File: src/rtl/pipe_stage_reg.sv
// Elastic inter-stage register for the MIPS pipeline: NUM_CH channels of DATA_W bits,
// two-entry skid buffer, synchronous flush to a NOP bubble and a saturating stall counter.
module pipe_stage_reg #(
  parameter int DATA_W = 32,
  parameter int NUM_CH = 5,
  parameter int CNT_W  = 16
) (
  input  logic                     clk,
  input  logic                     reset,
  input  logic                     in_valid,
  output logic                     in_ready,
  input  logic [NUM_CH*DATA_W-1:0] in_data,
  output logic                     out_valid,
  input  logic                     out_ready,
  output logic [NUM_CH*DATA_W-1:0] out_data,
  input  logic                     flush,
  output logic [CNT_W-1:0]         stall_cnt,
  output logic [1:0]               dbg_state
);

  // Handshake: a transfer happens on a rising edge where valid & ready are both high;
  // valid never waits on ready, and in_ready is a function of registered state only.
  typedef enum logic [1:0] {
    EMPTY = 2'd0,
    ONE   = 2'd1,
    FULL  = 2'd2
  } state_t;

  state_t                     state_q, state_d;
  logic [NUM_CH*DATA_W-1:0]   main_q, main_d;
  logic [NUM_CH*DATA_W-1:0]   skid_q, skid_d;
  logic [CNT_W-1:0]           cnt_q, cnt_d;
  logic                       accept, pop;

  assign in_ready  = (state_q != FULL);
  assign out_valid = (state_q != EMPTY);
  assign accept    = in_valid & in_ready;
  assign pop       = out_valid & out_ready;
  // An empty slot presents all zeros, which decodes as sll $0,$0,0.
  assign out_data  = out_valid ? main_q : '0;
  assign stall_cnt = cnt_q;
  assign dbg_state = state_q;

  always_comb begin
    state_d = state_q;
    main_d  = main_q;
    skid_d  = skid_q;
    if (flush) begin
      state_d = EMPTY;
      main_d  = '0;
      skid_d  = '0;
    end else begin
      unique case (state_q)
        EMPTY: begin
          if (accept) begin
            state_d = ONE;
            main_d  = in_data;
          end
        end
        ONE: begin
          if (accept && pop) begin
            main_d = in_data;
          end else if (accept) begin
            state_d = FULL;
            skid_d  = in_data;
          end else if (pop) begin
            state_d = EMPTY;
          end
        end
        FULL: begin
          // The skid entry is older than anything upstream, so it moves up on pop.
          if (pop) begin
            state_d = ONE;
            main_d  = skid_q;
          end
        end
        default: state_d = EMPTY;
      endcase
    end
  end

  always_comb begin
    cnt_d = cnt_q;
    if (out_valid && !out_ready && (cnt_q != {CNT_W{1'b1}})) begin
      cnt_d = cnt_q + {{(CNT_W-1){1'b0}}, 1'b1};
    end
  end

  always_ff @(posedge clk or posedge reset) begin
    if (reset) begin
      state_q <= EMPTY;
      main_q  <= '0;
      skid_q  <= '0;
      cnt_q   <= '0;
    end else begin
      state_q <= state_d;
      main_q  <= main_d;
      skid_q  <= skid_d;
      cnt_q   <= cnt_d;
    end
  end

endmodule
File: config.mk
export PLATFORM = asap7
export DESIGN_NAME = pipe_stage_reg
export DESIGN_NICKNAME = d
export VERILOG_FILES = /design/src/rtl/pipe_stage_reg.sv
export SDC_FILE = /design/constraint.sdc
export NUM_CORES = 1
export LEC_CHECK = 0
export ABC_AREA = 1
export BUFFER_PORTS_ARGS = -buffer_cell BUFx2_ASAP7_75t_R
export CAP_MARGIN = 10
export CORE_MARGIN = 0.5
export CORE_UTILIZATION = 35
export CORNER = BC
export DETAILED_ROUTE_END_ITERATION = 7
export PLACE_DENSITY_LB_ADDON = 0.1
export RECOVER_POWER = 50
export SYNTH_ARGS = -nofsm -noshare
export SYNTH_HDL_FRONTEND = slang
export SYNTH_SLANG_ARGS = --single-unit
File: constraint.sdc
# times in ps, capacitances in fF
create_clock -name clk -period 1060 [get_ports clk]
set_input_delay 53 -clock clk [delete_from_list [all_inputs] [get_ports clk]]
set_output_delay 53 -clock clk [all_outputs]
set_load 5 [all_outputs]
==> flow_metrics.tcl, run 1 <==
set metrics [dict create \
    run_status "finished with violations" \
    failed_checks "max-capacitance violations, max-slew violations" \
    drtIter0Drc 385 \
    critical_path_arrival_ps 587 \
    residual_antenna_violating_net_count_after_detailed_routing 0 \
    post-dp-hpwl_um 4310 \
    timing.slew.headroom_pct -26.7 \
    routed_len_inst_um 2.33 \
    final_critical_period_ps 536 \
    worst_hold_path_type "input port to register" \
    setup_ws_ps 524 \
    cts_buffers 21 \
    numClockSinks 338 \
    crit_required_ps 1111 \
    setup_repair_after_global_routing_missed_its_margin "false" \
    gpl.final_weighted_congestion 0.539 \
    timing.critical_path.to "main_q[0]" \
    final.setup.tns_ps 0 \
    final.setup_skew_ps 8.42 \
    setup.worst_path.start "dbg_state[0]" \
    syn_area_um2 274 \
    fillers 4036 \
    first_global_vias 19100 \
    timing.final.crit_share_pct 50.5 \
    critPathKind "register to register" \
    design_area_um2 332 \
    layout.core_utilization_pct 42.7 \
    synth_top_area_cell "DFFASRHQNx1" \
    post_drt_via_cell_ratio 6.63 \
    setup_violations 0 \
    grt_remaining_overflow 0 \
    global_route_wire_length_before_repair_um 10800 \
    final-max-slew-violation-count 358 \
    grt_start_max_net_pins 112 \
    share_of_the_yosys_chip_area_belonging_to_registers_pct 46.7 \
    num_vias 20400 \
    floorplan.die.width_um 29.0 \
    clkSlewWorstSetupHoldPaths_ps 17 \
    io-pin-count 345 \
    r2r_end "main_q[0]" \
    startpoint_of_the_tightest_hold_check_path "in_data[116]" \
    setup.worst_path.end_class "register" \
    syn_avg_cell_area_um2 0.133 \
    cts_resizes 0 \
    num_rows 103 \
    maxCapViolations 4 \
    yosys.area.top_type_share_pct 46.7 \
    clk_latency_ps 74 \
    total_power_mw 1.22 \
    antenna_cells_inserted 0 \
    starting_density_pct 35.3 \
    drt_drc_violations_left 0 \
    comb_power_share_pct 33.7 \
    pwr-share-seq_pct 35.3 \
    yosys.cell_types.count 24 \
    h-tree-depth 1 \
    internal_power_mw 0.724 \
    worst-path-max-fanout 88 \
    worst_case_clock_buffer_depth 3 \
    fraction_of_layout_instances_using_a_drive_strength_above_1_pct 21.1 \
    groute.usage.overall_pct 10.2 \
    yosys_warnings 1 \
    yosys_register_bits 338 \
    port_buffers 344 \
    routed_wl_um 7170 \
    dp_worst_setup_slack_ps 596 \
    power.density_cell_area_nw_per_um2 3670 \
    max_freq_mhz 1870 \
    cts_tree "built" \
    timing.reg2reg.worst_path_depth 6 \
    r2r-start "dbg_state[0]" \
    cts-root-buf "BUFx8" \
    worst-slew-pin-transition_ps 405 \
    placed_area_um2 312 \
    area_growth_syn_to_layout_pct 21.0 \
    switching_share_pct 40.5 \
    start_kind "register" \
    power_leakage_nw 138 \
    netSwitchingPower_mw 0.494 \
    r2r_setup_slack_ps 524 \
    fp.dieH_um 29.0 \
    drt_pre_antenna_iters 4 \
    timing_hold_violations_final 0 \
    die-area_um2 840 \
    peakVddDrop_uv 2000 \
    area_contributors_post_synth "DFFASRHQNx1, OAI21x1, AO21x1" \
    syn-instance-count 2069 \
    final_nets 2968 \
    std_cell_core_area_um2 776 \
    clkPwrFrac_pct 31.0 \
]
[power by group through the flow]
stage / clock [mW] / combinational [mW] / sequential, mW
4_1_cts: 0.385 / 0.413 / 0.430
2_1_floorplan: 0 / 0.317 / 0.437
3_3_place_gp: 0 / 0.394 / 0.437
3_5_place_dp: 0 / 0.398 / 0.438
5_1_grt: 0.398 / 0.432 / 0.433
6_report: 0.378 / 0.410 / 0.430
[cell families (layout without fill, tap and decap cells)]
group	Yosys count	count (layout)	synth area share [%]
AOI/OAI and AO/OA	824	824	32.5
DFF	338	338	46.7
other	1	338	0.0160
xor gates and xnor gates	6	6	0.351
buffers and inverters	665	1076	12.6
and+or+nand+nor	235	235	7.79
[metal layers]
metal,global-route usage [%],vias up,wire length [um]
M6,0,0,0
M3,20.8,1095,3470
M2,25.2,11400,2900
M7,0,-,0
M4,2.02,229,571
M1,-,7682,-
M5,1.78,2,220
[placed cells by master, fill, tap and decap left out, types with 2 or more instances in the layout]
master,n
NOR3x1,5
AND3x1,3
BUFx3,8
TIEHIx1,338
NOR2x2,2
AND2x2,8
INVx5,4
INVx4,2
AOI21x1,10
NAND3x1,4
XOR2x2,6
BUFx16f,19
AO22x1,160
BUFx6f,5
AO21x1,320
BUFx2,521
INVx3,6
OAI21x1,332
INVx1,504
BUFx8,6
DFFASRHQNx1,338
NAND2x1,23
NOR2x1,185
NAND2x2,2
[worst min-delay path by stage]
stage                               end  slack, ps  cells after the start
after CTS                    skid_q[87]       0.04                      3
after global routing         skid_q[87]        0.8                      3
final                       skid_q[116]          4                      3
after global placement    stall_cnt[15]         41                      1
after floorplan           stall_cnt[15]         39                      1
after detailed placement   stall_cnt[3]         42                      1
[synthesized netlist by cell type]
cell type / instances
OR2x2: 2
BUFx6f: 11
AND2x2: 8
NAND2x2: 1
INVx2: 1
BUFx3: 2
NOR2x2: 1
INVx1: 505
NOR3x1: 5
BUFx2: 146
NAND3x1: 4
TIEHIx1: 1
OA211x2: 1
DFFASRHQNx1: 338
NAND2x1: 24
OAI21x1: 332
AOI21x1: 10
NOR2x1: 186
OA21x2: 1
AO22x1: 160
AO21x1: 320
XOR2x2: 6
AND3x1: 3
OR4x1: 1
[flip-flops by register name, indices dropped and copies added, names as in the netlist]
name and count:
stall_cnt 16, dbg_state 2, skid_q 160, main_q 160
[worst max-delay path, stage by stage, from the launching register on]
cell and delay [ps]:
DFFASRHQNx1 58, AND2x2 129, NAND2x1 51, NAND2x2 48, OR2x4 91, BUFx6f 62, OAI21x1 24
[layout make-up]
| type | count | area (um^2) | share of cell area, % |
|---|---|---|---|
| clock buffer | 26 | 6.97 | 2.10 |
| clock inverter | 11 | 1.02 | 0.308 |
| inverter | 506 | 22.2 | 6.69 |
| multi-input combinational | 1065 | 112 | 33.6 |
| sequential | 338 | 128 | 38.6 |
| tap | 258 | 7.52 | 2.27 |
| tie | 338 | 14.8 | 4.46 |
| timing repair buffer | 533 | 39.6 | 11.9 |
[what timing repair did]
action,4_1_cts,5_1_grt
hold buffers,171,0
endpoints found under the hold margin,192,0
setup buffers,0,0
[per-stage QoR]
stage / instances / hold WS [ps]
after global routing: 3075 / 0.812
after floorplan: 2406 / 39.3
after global placement: 2864 / 41.5
final: 3075 / 4.02
after detailed placement: 2867 / 41.7
after CTS: 3075 / 0.0442
Note: power is estimated with default switching activity, not from simulation.
==> run 2: changes to the inputs <==
Clock period 1060 ps to 520 ps, I/O delays scaled along.
==> run 2 against run 1 <==
Against the previous run:
- critical endpoint is now main_q[1]
- sequential share of layout area decreased by 3.0 points
- the flow still finishes with violations (max-capacitance violations, max-slew violations)
- flip-flop and latch count stayed put
- critical path type unchanged
- clock-buffer cell count grew 7
==> flow_metrics.tcl, run 2 (same netlist as run 1, synthesis figures left out) <==
set metrics [dict create \
    routed_len_inst_um 2.16 \
    residual_antenna_violating_net_count_after_detailed_routing 0 \
    critical_path.most_common_cell "NAND2x1" \
    dr_wl_m3_um 3690 \
    final_nets 3335 \
    crit_slowest_cell "NAND2x1" \
    critical_path_arrival_ps 494 \
    startpoint_of_the_tightest_hold_check_path "in_data[60]" \
    placed_area_um2 313 \
    fillers 4286 \
    route.m4.wl_um 598 \
    drt_pre_antenna_iters 4 \
    final_critical_period_ps 433 \
    whs_ps 2.66 \
    final-max-slew-violation-count 142 \
    r2r-start "dbg_state[0]" \
    io-pin-count 345 \
    timing.critical_path.slowest_cell_delay_ps 98 \
    timing.critical_path.max_delay_family "simple AND/OR/NAND/NOR gates" \
    h-tree-depth 1 \
    power_leakage_nw 158 \
    cts_tree "built" \
    timing.final.crit_share_pct 83.3 \
    setup_repair_after_global_routing_missed_its_margin "false" \
    fp.dieH_um 29.0 \
    numClockSinks 338 \
    port_buffers 344 \
    area_growth_syn_to_layout_pct 31.0 \
    first_global_vias 21500 \
    crit_required_ps 581 \
    cts_buffers 20 \
    crit_path_buf_inv_count 1 \
    timing.slew.headroom_pct -12.6 \
    worst_case_clock_buffer_depth 3 \
    die-area_um2 840 \
    post_drt_via_cell_ratio 6.48 \
    drt_drc_violations_left 0 \
    critPathKind "register to register" \
    worst_hold_path_type "input port to register" \
    cts-root-buf "BUFx8" \
    worst-slew-pin-transition_ps 360 \
    setup.worst_path.end_class "register" \
    power.density_cell_area_nw_per_um2 7140 \
    std_cell_core_area_um2 776 \
    design_area_um2 359 \
    max_freq_mhz 2310 \
    layout.cells.most_common_list "BUFx2, INVx1, DFFASRHQNx1, TIEHIx1, OAI21x1" \
    fraction_of_layout_instances_using_a_drive_strength_above_1_pct 30.2 \
    peakVddDrop_uv 2950 \
    clk_latency_ps 75 \
    floorplan.die.width_um 29.0 \
    failed_checks "max-capacitance violations, max-slew violations" \
    setup_violations 0 \
    start_kind "register" \
    timing.reg2reg.worst_path_depth 6 \
    groute.usage.overall_pct 10.6 \
    wirelength_m2_um 2930 \
    worst_hold_path.endpoint "skid_q[60]" \
    drtIter0Drc 402 \
    dp_cells 2876 \
    antenna_cells_inserted 0 \
    crit_path_cell_trace "AND2x4 -> NAND2x1 -> NAND2x1 -> OR2x4 -> BUFx3 -> OAI21x1" \
    starting_density_pct 35.3 \
    num_vias 22300 \
    gpl.final_weighted_congestion 0.557 \
    r2r_end "main_q[1]" \
    dr.max_layer_used "M5" \
    worst-path-max-fanout 67 \
    area_taken_by_multi_input_logic_gates_um2 111 \
    clkSlewWorstSetupHoldPaths_ps 17 \
    seq_area_um2 128 \
    r2r_setup_slack_ps 87 \
    global_route_wire_length_before_repair_um 11500 \
    final.setup.tns_ps 0 \
    run_status "finished with violations" \
    final.setup_skew_ps 7.88 \
    timing_hold_violations_final 0 \
    finish.cell_count_without_fillers 3442 \
    worstHoldPathCells 5 \
    maxCapViolations 1 \
    grt_remaining_overflow 0 \
    layout_commonest_cell "BUFx2" \
    routed_wl_um 7430 \
    post-dp-hpwl_um 4440 \
    num_rows 103 \
    grt_start_max_net_pins 142 \
]
## run 2: timing repair
| action | CTS | global route |
|---|---|---|
| endpoints found under the hold margin | 393 | 13 |
| hold buffers | 518 | 12 |
| setup buffers | 0 | 0 |
| resized for setup | 0 | 0 |
| setup endpoints to repair | 0 | 0 |
## run 2: per-layer routing
| layer | vias to the layer above | track usage, % |
|---|---|---|
| M4 | 238 | 1.96 |
| M2 | 12400 | 25.5 |
| M6 | 0 | 0 |
| M1 | 8416 | - |
| M7 | - | 0 |
| M5 | 0 | 1.83 |
| M3 | 1222 | 22.2 |
## run 2: how the worst max path moves through the flow
stage / from / end / slack (ps) / cells after the start
floorplan: reset / dbg_state[0] / 174 / 1
detailed placement: dbg_state[0] / main_q[1] / 126 / 6
global route: dbg_state[0] / main_q[1] / 63 / 6
global placement: dbg_state[0] / main_q[2] / 128 / 6
CTS: dbg_state[0] / main_q[1] / 120 / 6
finish: dbg_state[0] / main_q[1] / 87 / 6
## run 2: stage by stage
stage / power (mW) / setup WS, ps / util (%)
global placement: 1.70 / 128 / 40.2
detailed placement: 1.70 / 126 / 40.3
floorplan: 1.53 / 174 / -
global route: 2.65 / 63.4 / 46.3
CTS: 2.58 / 120 / 46.2
finish: 2.57 / 86.7 / 46.3
## run 2: layout make-up
cell class,count,area share [%]
Clock inverter,3,0.0690
Tie cell,338,4.12
Tap cell,258,2.09
Inverter,506,6.20
Timing Repair Buffer,901,18.6
Clock buffer,33,2.26
Sequential cell,338,35.7
Multi-Input combinational cell,1065,31.0
## run 2: worst reg2reg max path, stage by stage (launching register included)
cell	delay (ps)
DFFASRHQNx1	59
AND2x4	45
NAND2x1	17
NAND2x1	98
OR2x4	102
BUFx3	88
OAI21x1	16
## run 2: where the power goes
group / internal (mW) / switching [mW]
combinational: 0.335 / 0.559
sequential: 0.793 / 0.0823
clock: 0.433 / 0.364
total: 1.56 / 1.01
==> run 3: changes to the inputs <==
Settings changed: ABC_AREA 1 to 0.
Clock period 520 ps to 430 ps, I/O delays scaled along.
==> run 3 against run 2 <==
Against the previous run:
- the flow still finishes with violations (max-capacitance violations, max-slew violations)
- flip-flop and latch count did not move
- clock-buffer cell count fell by 6
- sequential power is 5.6% higher
- worst setup slack worse by 29 ps
- global-route usage rose by 0.66 points
- power up 3.2%
- combinational power fell by 13%
- largest power group is now clock
==> flow_metrics.tcl, run 3 <==
set metrics [dict create \
    power_leakage_nw 174 \
    std_cell_core_area_um2 748 \
    share_of_the_yosys_chip_area_belonging_to_registers_pct 48.4 \
    global_route_wire_length_before_repair_um 11600 \
    grt_remaining_overflow 0 \
    total_power_mw 2.65 \
    syn_avg_cell_area_um2 0.141 \
    area_contributors_post_synth "DFFASRHQNx1, AO22x1, OA211x2" \
    timing.slew.headroom_pct -66.8 \
    critPathKind "register to register" \
    cts_buffers 20 \
    final.setup_skew_ps 6.84 \
    io-pin-count 345 \
    worst_hold_path_type "input port to register" \
    cts-root-buf "BUFx8" \
    cts_tree "built" \
    post-synth-top-count-cell "INVx1" \
    clk_latency_ps 70 \
    numClockSinks 338 \
    synth_async_sr_flop_share_pct 100 \
    fp.dieH_um 28.5 \
    max_freq_mhz 2690 \
    final.setup.tns_ps 0 \
    final_critical_period_ps 372 \
    port_buffers 344 \
    dr_wl_m3_um 3780 \
    switching_share_pct 34.4 \
    clkSlewWorstSetupHoldPaths_ps 15 \
    syn_area_um2 264 \
    crit_required_ps 482 \
    cts_setup_buffers 0 \
    yosys_warnings 1 \
    setup.worst_path.end_class "register" \
    fraction_of_layout_instances_using_a_drive_strength_above_1_pct 53.3 \
    final_nets 3232 \
    worst_case_clock_buffer_depth 3 \
    r2r_end "main_q[21]" \
    syn-instance-count 1878 \
    timing_hold_violations_final 0 \
    routed_wl_um 7780 \
    grt_start_max_net_pins 163 \
    failed_checks "max-capacitance violations, max-slew violations" \
    setup_violations 0 \
    layout.cells.most_common_list "BUFx2, INVx1, DFFASRHQNx1, TIEHIx1, AND2x2" \
    route.m4.wl_um 766 \
    worst-path-max-fanout 52 \
    clkPwrFrac_pct 35.7 \
    comb_power_share_pct 29.4 \
    pwr-share-seq_pct 34.9 \
    timing.reg2reg.worst_path_depth 5 \
    power.density_cell_area_nw_per_um2 7480 \
    routed_len_inst_um 2.33 \
    h-tree-depth 1 \
    drt_drc_violations_left 0 \
    dr.max_layer_used "M5" \
    r2r_setup_slack_ps 58 \
    floorplan.die.width_um 28.5 \
    leading_post_synthesis_cells_by_instance_count "INVx1, DFFASRHQNx1, AND2x2" \
    post-dp-hpwl_um 4200 \
    gpl.final_weighted_congestion 0.546 \
    yosys_register_bits 338 \
    critical_path_arrival_ps 424 \
    setup_repair_after_global_routing_missed_its_margin "false" \
    final-max-slew-violation-count 76 \
    wirelength_m2_um 3040 \
    drtIter0Drc 470 \
    post_drt_via_cell_ratio 6.91 \
    run_status "finished with violations" \
    yosys.area.top_type_share_pct 48.4 \
    r2r-start "dbg_state[1]" \
    internal_power_mw 1.74 \
    num_vias 23000 \
    worstHoldPathCells 5 \
    num_rows 101 \
    layout_commonest_cell "BUFx2" \
    starting_density_pct 35.4 \
    die-area_um2 812 \
    antenna_cells_inserted 0 \
    first_global_vias 21300 \
    yosys.cell_types.count 28 \
    maxCapViolations 1 \
    area_growth_syn_to_layout_pct 33.9 \
    yosys_most_used_dff "DFFASRHQNx1" \
    startpoint_of_the_tightest_hold_check_path "in_data[140]" \
    start_kind "register" \
    drt_pre_antenna_iters 5 \
    finish.cell_count_without_fillers 3332 \
    timing.final.crit_share_pct 86.6 \
    layout.core_utilization_pct 47.4 \
    netSwitchingPower_mw 0.912 \
    dp_cells 2676 \
    cts_resizes 0 \
    worst-slew-pin-transition_ps 534 \
    residual_antenna_violating_net_count_after_detailed_routing 0 \
    synth_top_area_cell "DFFASRHQNx1" \
    groute.usage.overall_pct 11.2 \
    worst_hold_path.endpoint "skid_q[140]" \
    peakVddDrop_uv 4940 \
]
==> run 3: cell types whose count changed after synthesis, sizes merged, moves of 11 or more <==
cell   previous run  this run
INV             506       342
AO21            320       161
OAI21           332         2
AND2              8       165
NAND2            25         2
NOR2            187         6
OA21              1       160
AND3              3       164
BUF             159       175
OA211             1       160
XNOR2             0        11
==> run 3: cell type report <==
cell class                 count  area, um^2
clock buffer                  27        7.52
sequential                   338         128
tie                          338        14.8
timing repair buffer        1005        74.4
fill                        4066         394
tap                          253        7.38
clock inverter                 7       0.539
inverter                     342        15.0
multi-input combinational   1022         106
==> run 3: metal layers <==
metal	vias up	track usage [%]
M4	241	2.29
M2	12900	27.9
M1	8343	-
M3	1541	23.1
M7	-	0
M6	0	0
M5	0	1.67
==> run 3: cell families (layout without fill, tap and decap cells) <==
group | after synthesis | count (layout) | synth area share, %
flip-flops | 338 | 338 | 48.4
XOR/XNOR | 11 | 11 | 0.667
other | 1 | 338 | 0.0165
buffers and inverters | 517 | 1381 | 11.3
AO/OA/AOI/OAI | 651 | 651 | 27.5
AND/OR/NAND/NOR | 360 | 360 | 12.0
==> run 3: stage by stage <==
stage                     setup WS [ps]  hold WS [ps]  area (um^2)
after floorplan                    88.6          23.4          279
after global placement              124          36.3          301
after detailed placement            122          36.5          301
after CTS                          73.9         -5.62          349
after global routing               43.8        0.0869          354
final                              57.8          2.82          354
==> run 3: power by group through the flow <==
stage	Sequential [mW]	Combinational, mW	Clock (mW)
3_5_place_dp	0.941	0.668	0
2_1_floorplan	0.941	0.531	0
5_1_grt	0.927	0.814	0.991
3_3_place_gp	0.942	0.666	0
4_1_cts	0.924	0.763	0.959
6_report	0.924	0.779	0.946
==> run 3: repair_timing <==
action / in CTS / in global routing
setup endpoints to repair: 0 / 0
hold buffers: 543 / 79
endpoints found under the hold margin: 419 / 79
==> run 3: critical path: stages, from the launching register on <==
cell and delay [ps]:
DFFASRHQNx1 54, INVx1 85, AO221x2 106, BUFx3 46
OA211x2 24, AO21x2 13
==> run 3: worst max path at each step <==
stage                 start      endpoint  depth (start not counted)
6_report       dbg_state[1]    main_q[21]                          5
5_1_grt        dbg_state[0]  out_data[20]                          6
4_1_cts        dbg_state[0]  out_data[20]                          6
3_5_place_dp   dbg_state[0]    main_q[21]                          6
3_3_place_gp   dbg_state[0]    main_q[21]                          6
2_1_floorplan         reset  dbg_state[0]                          1
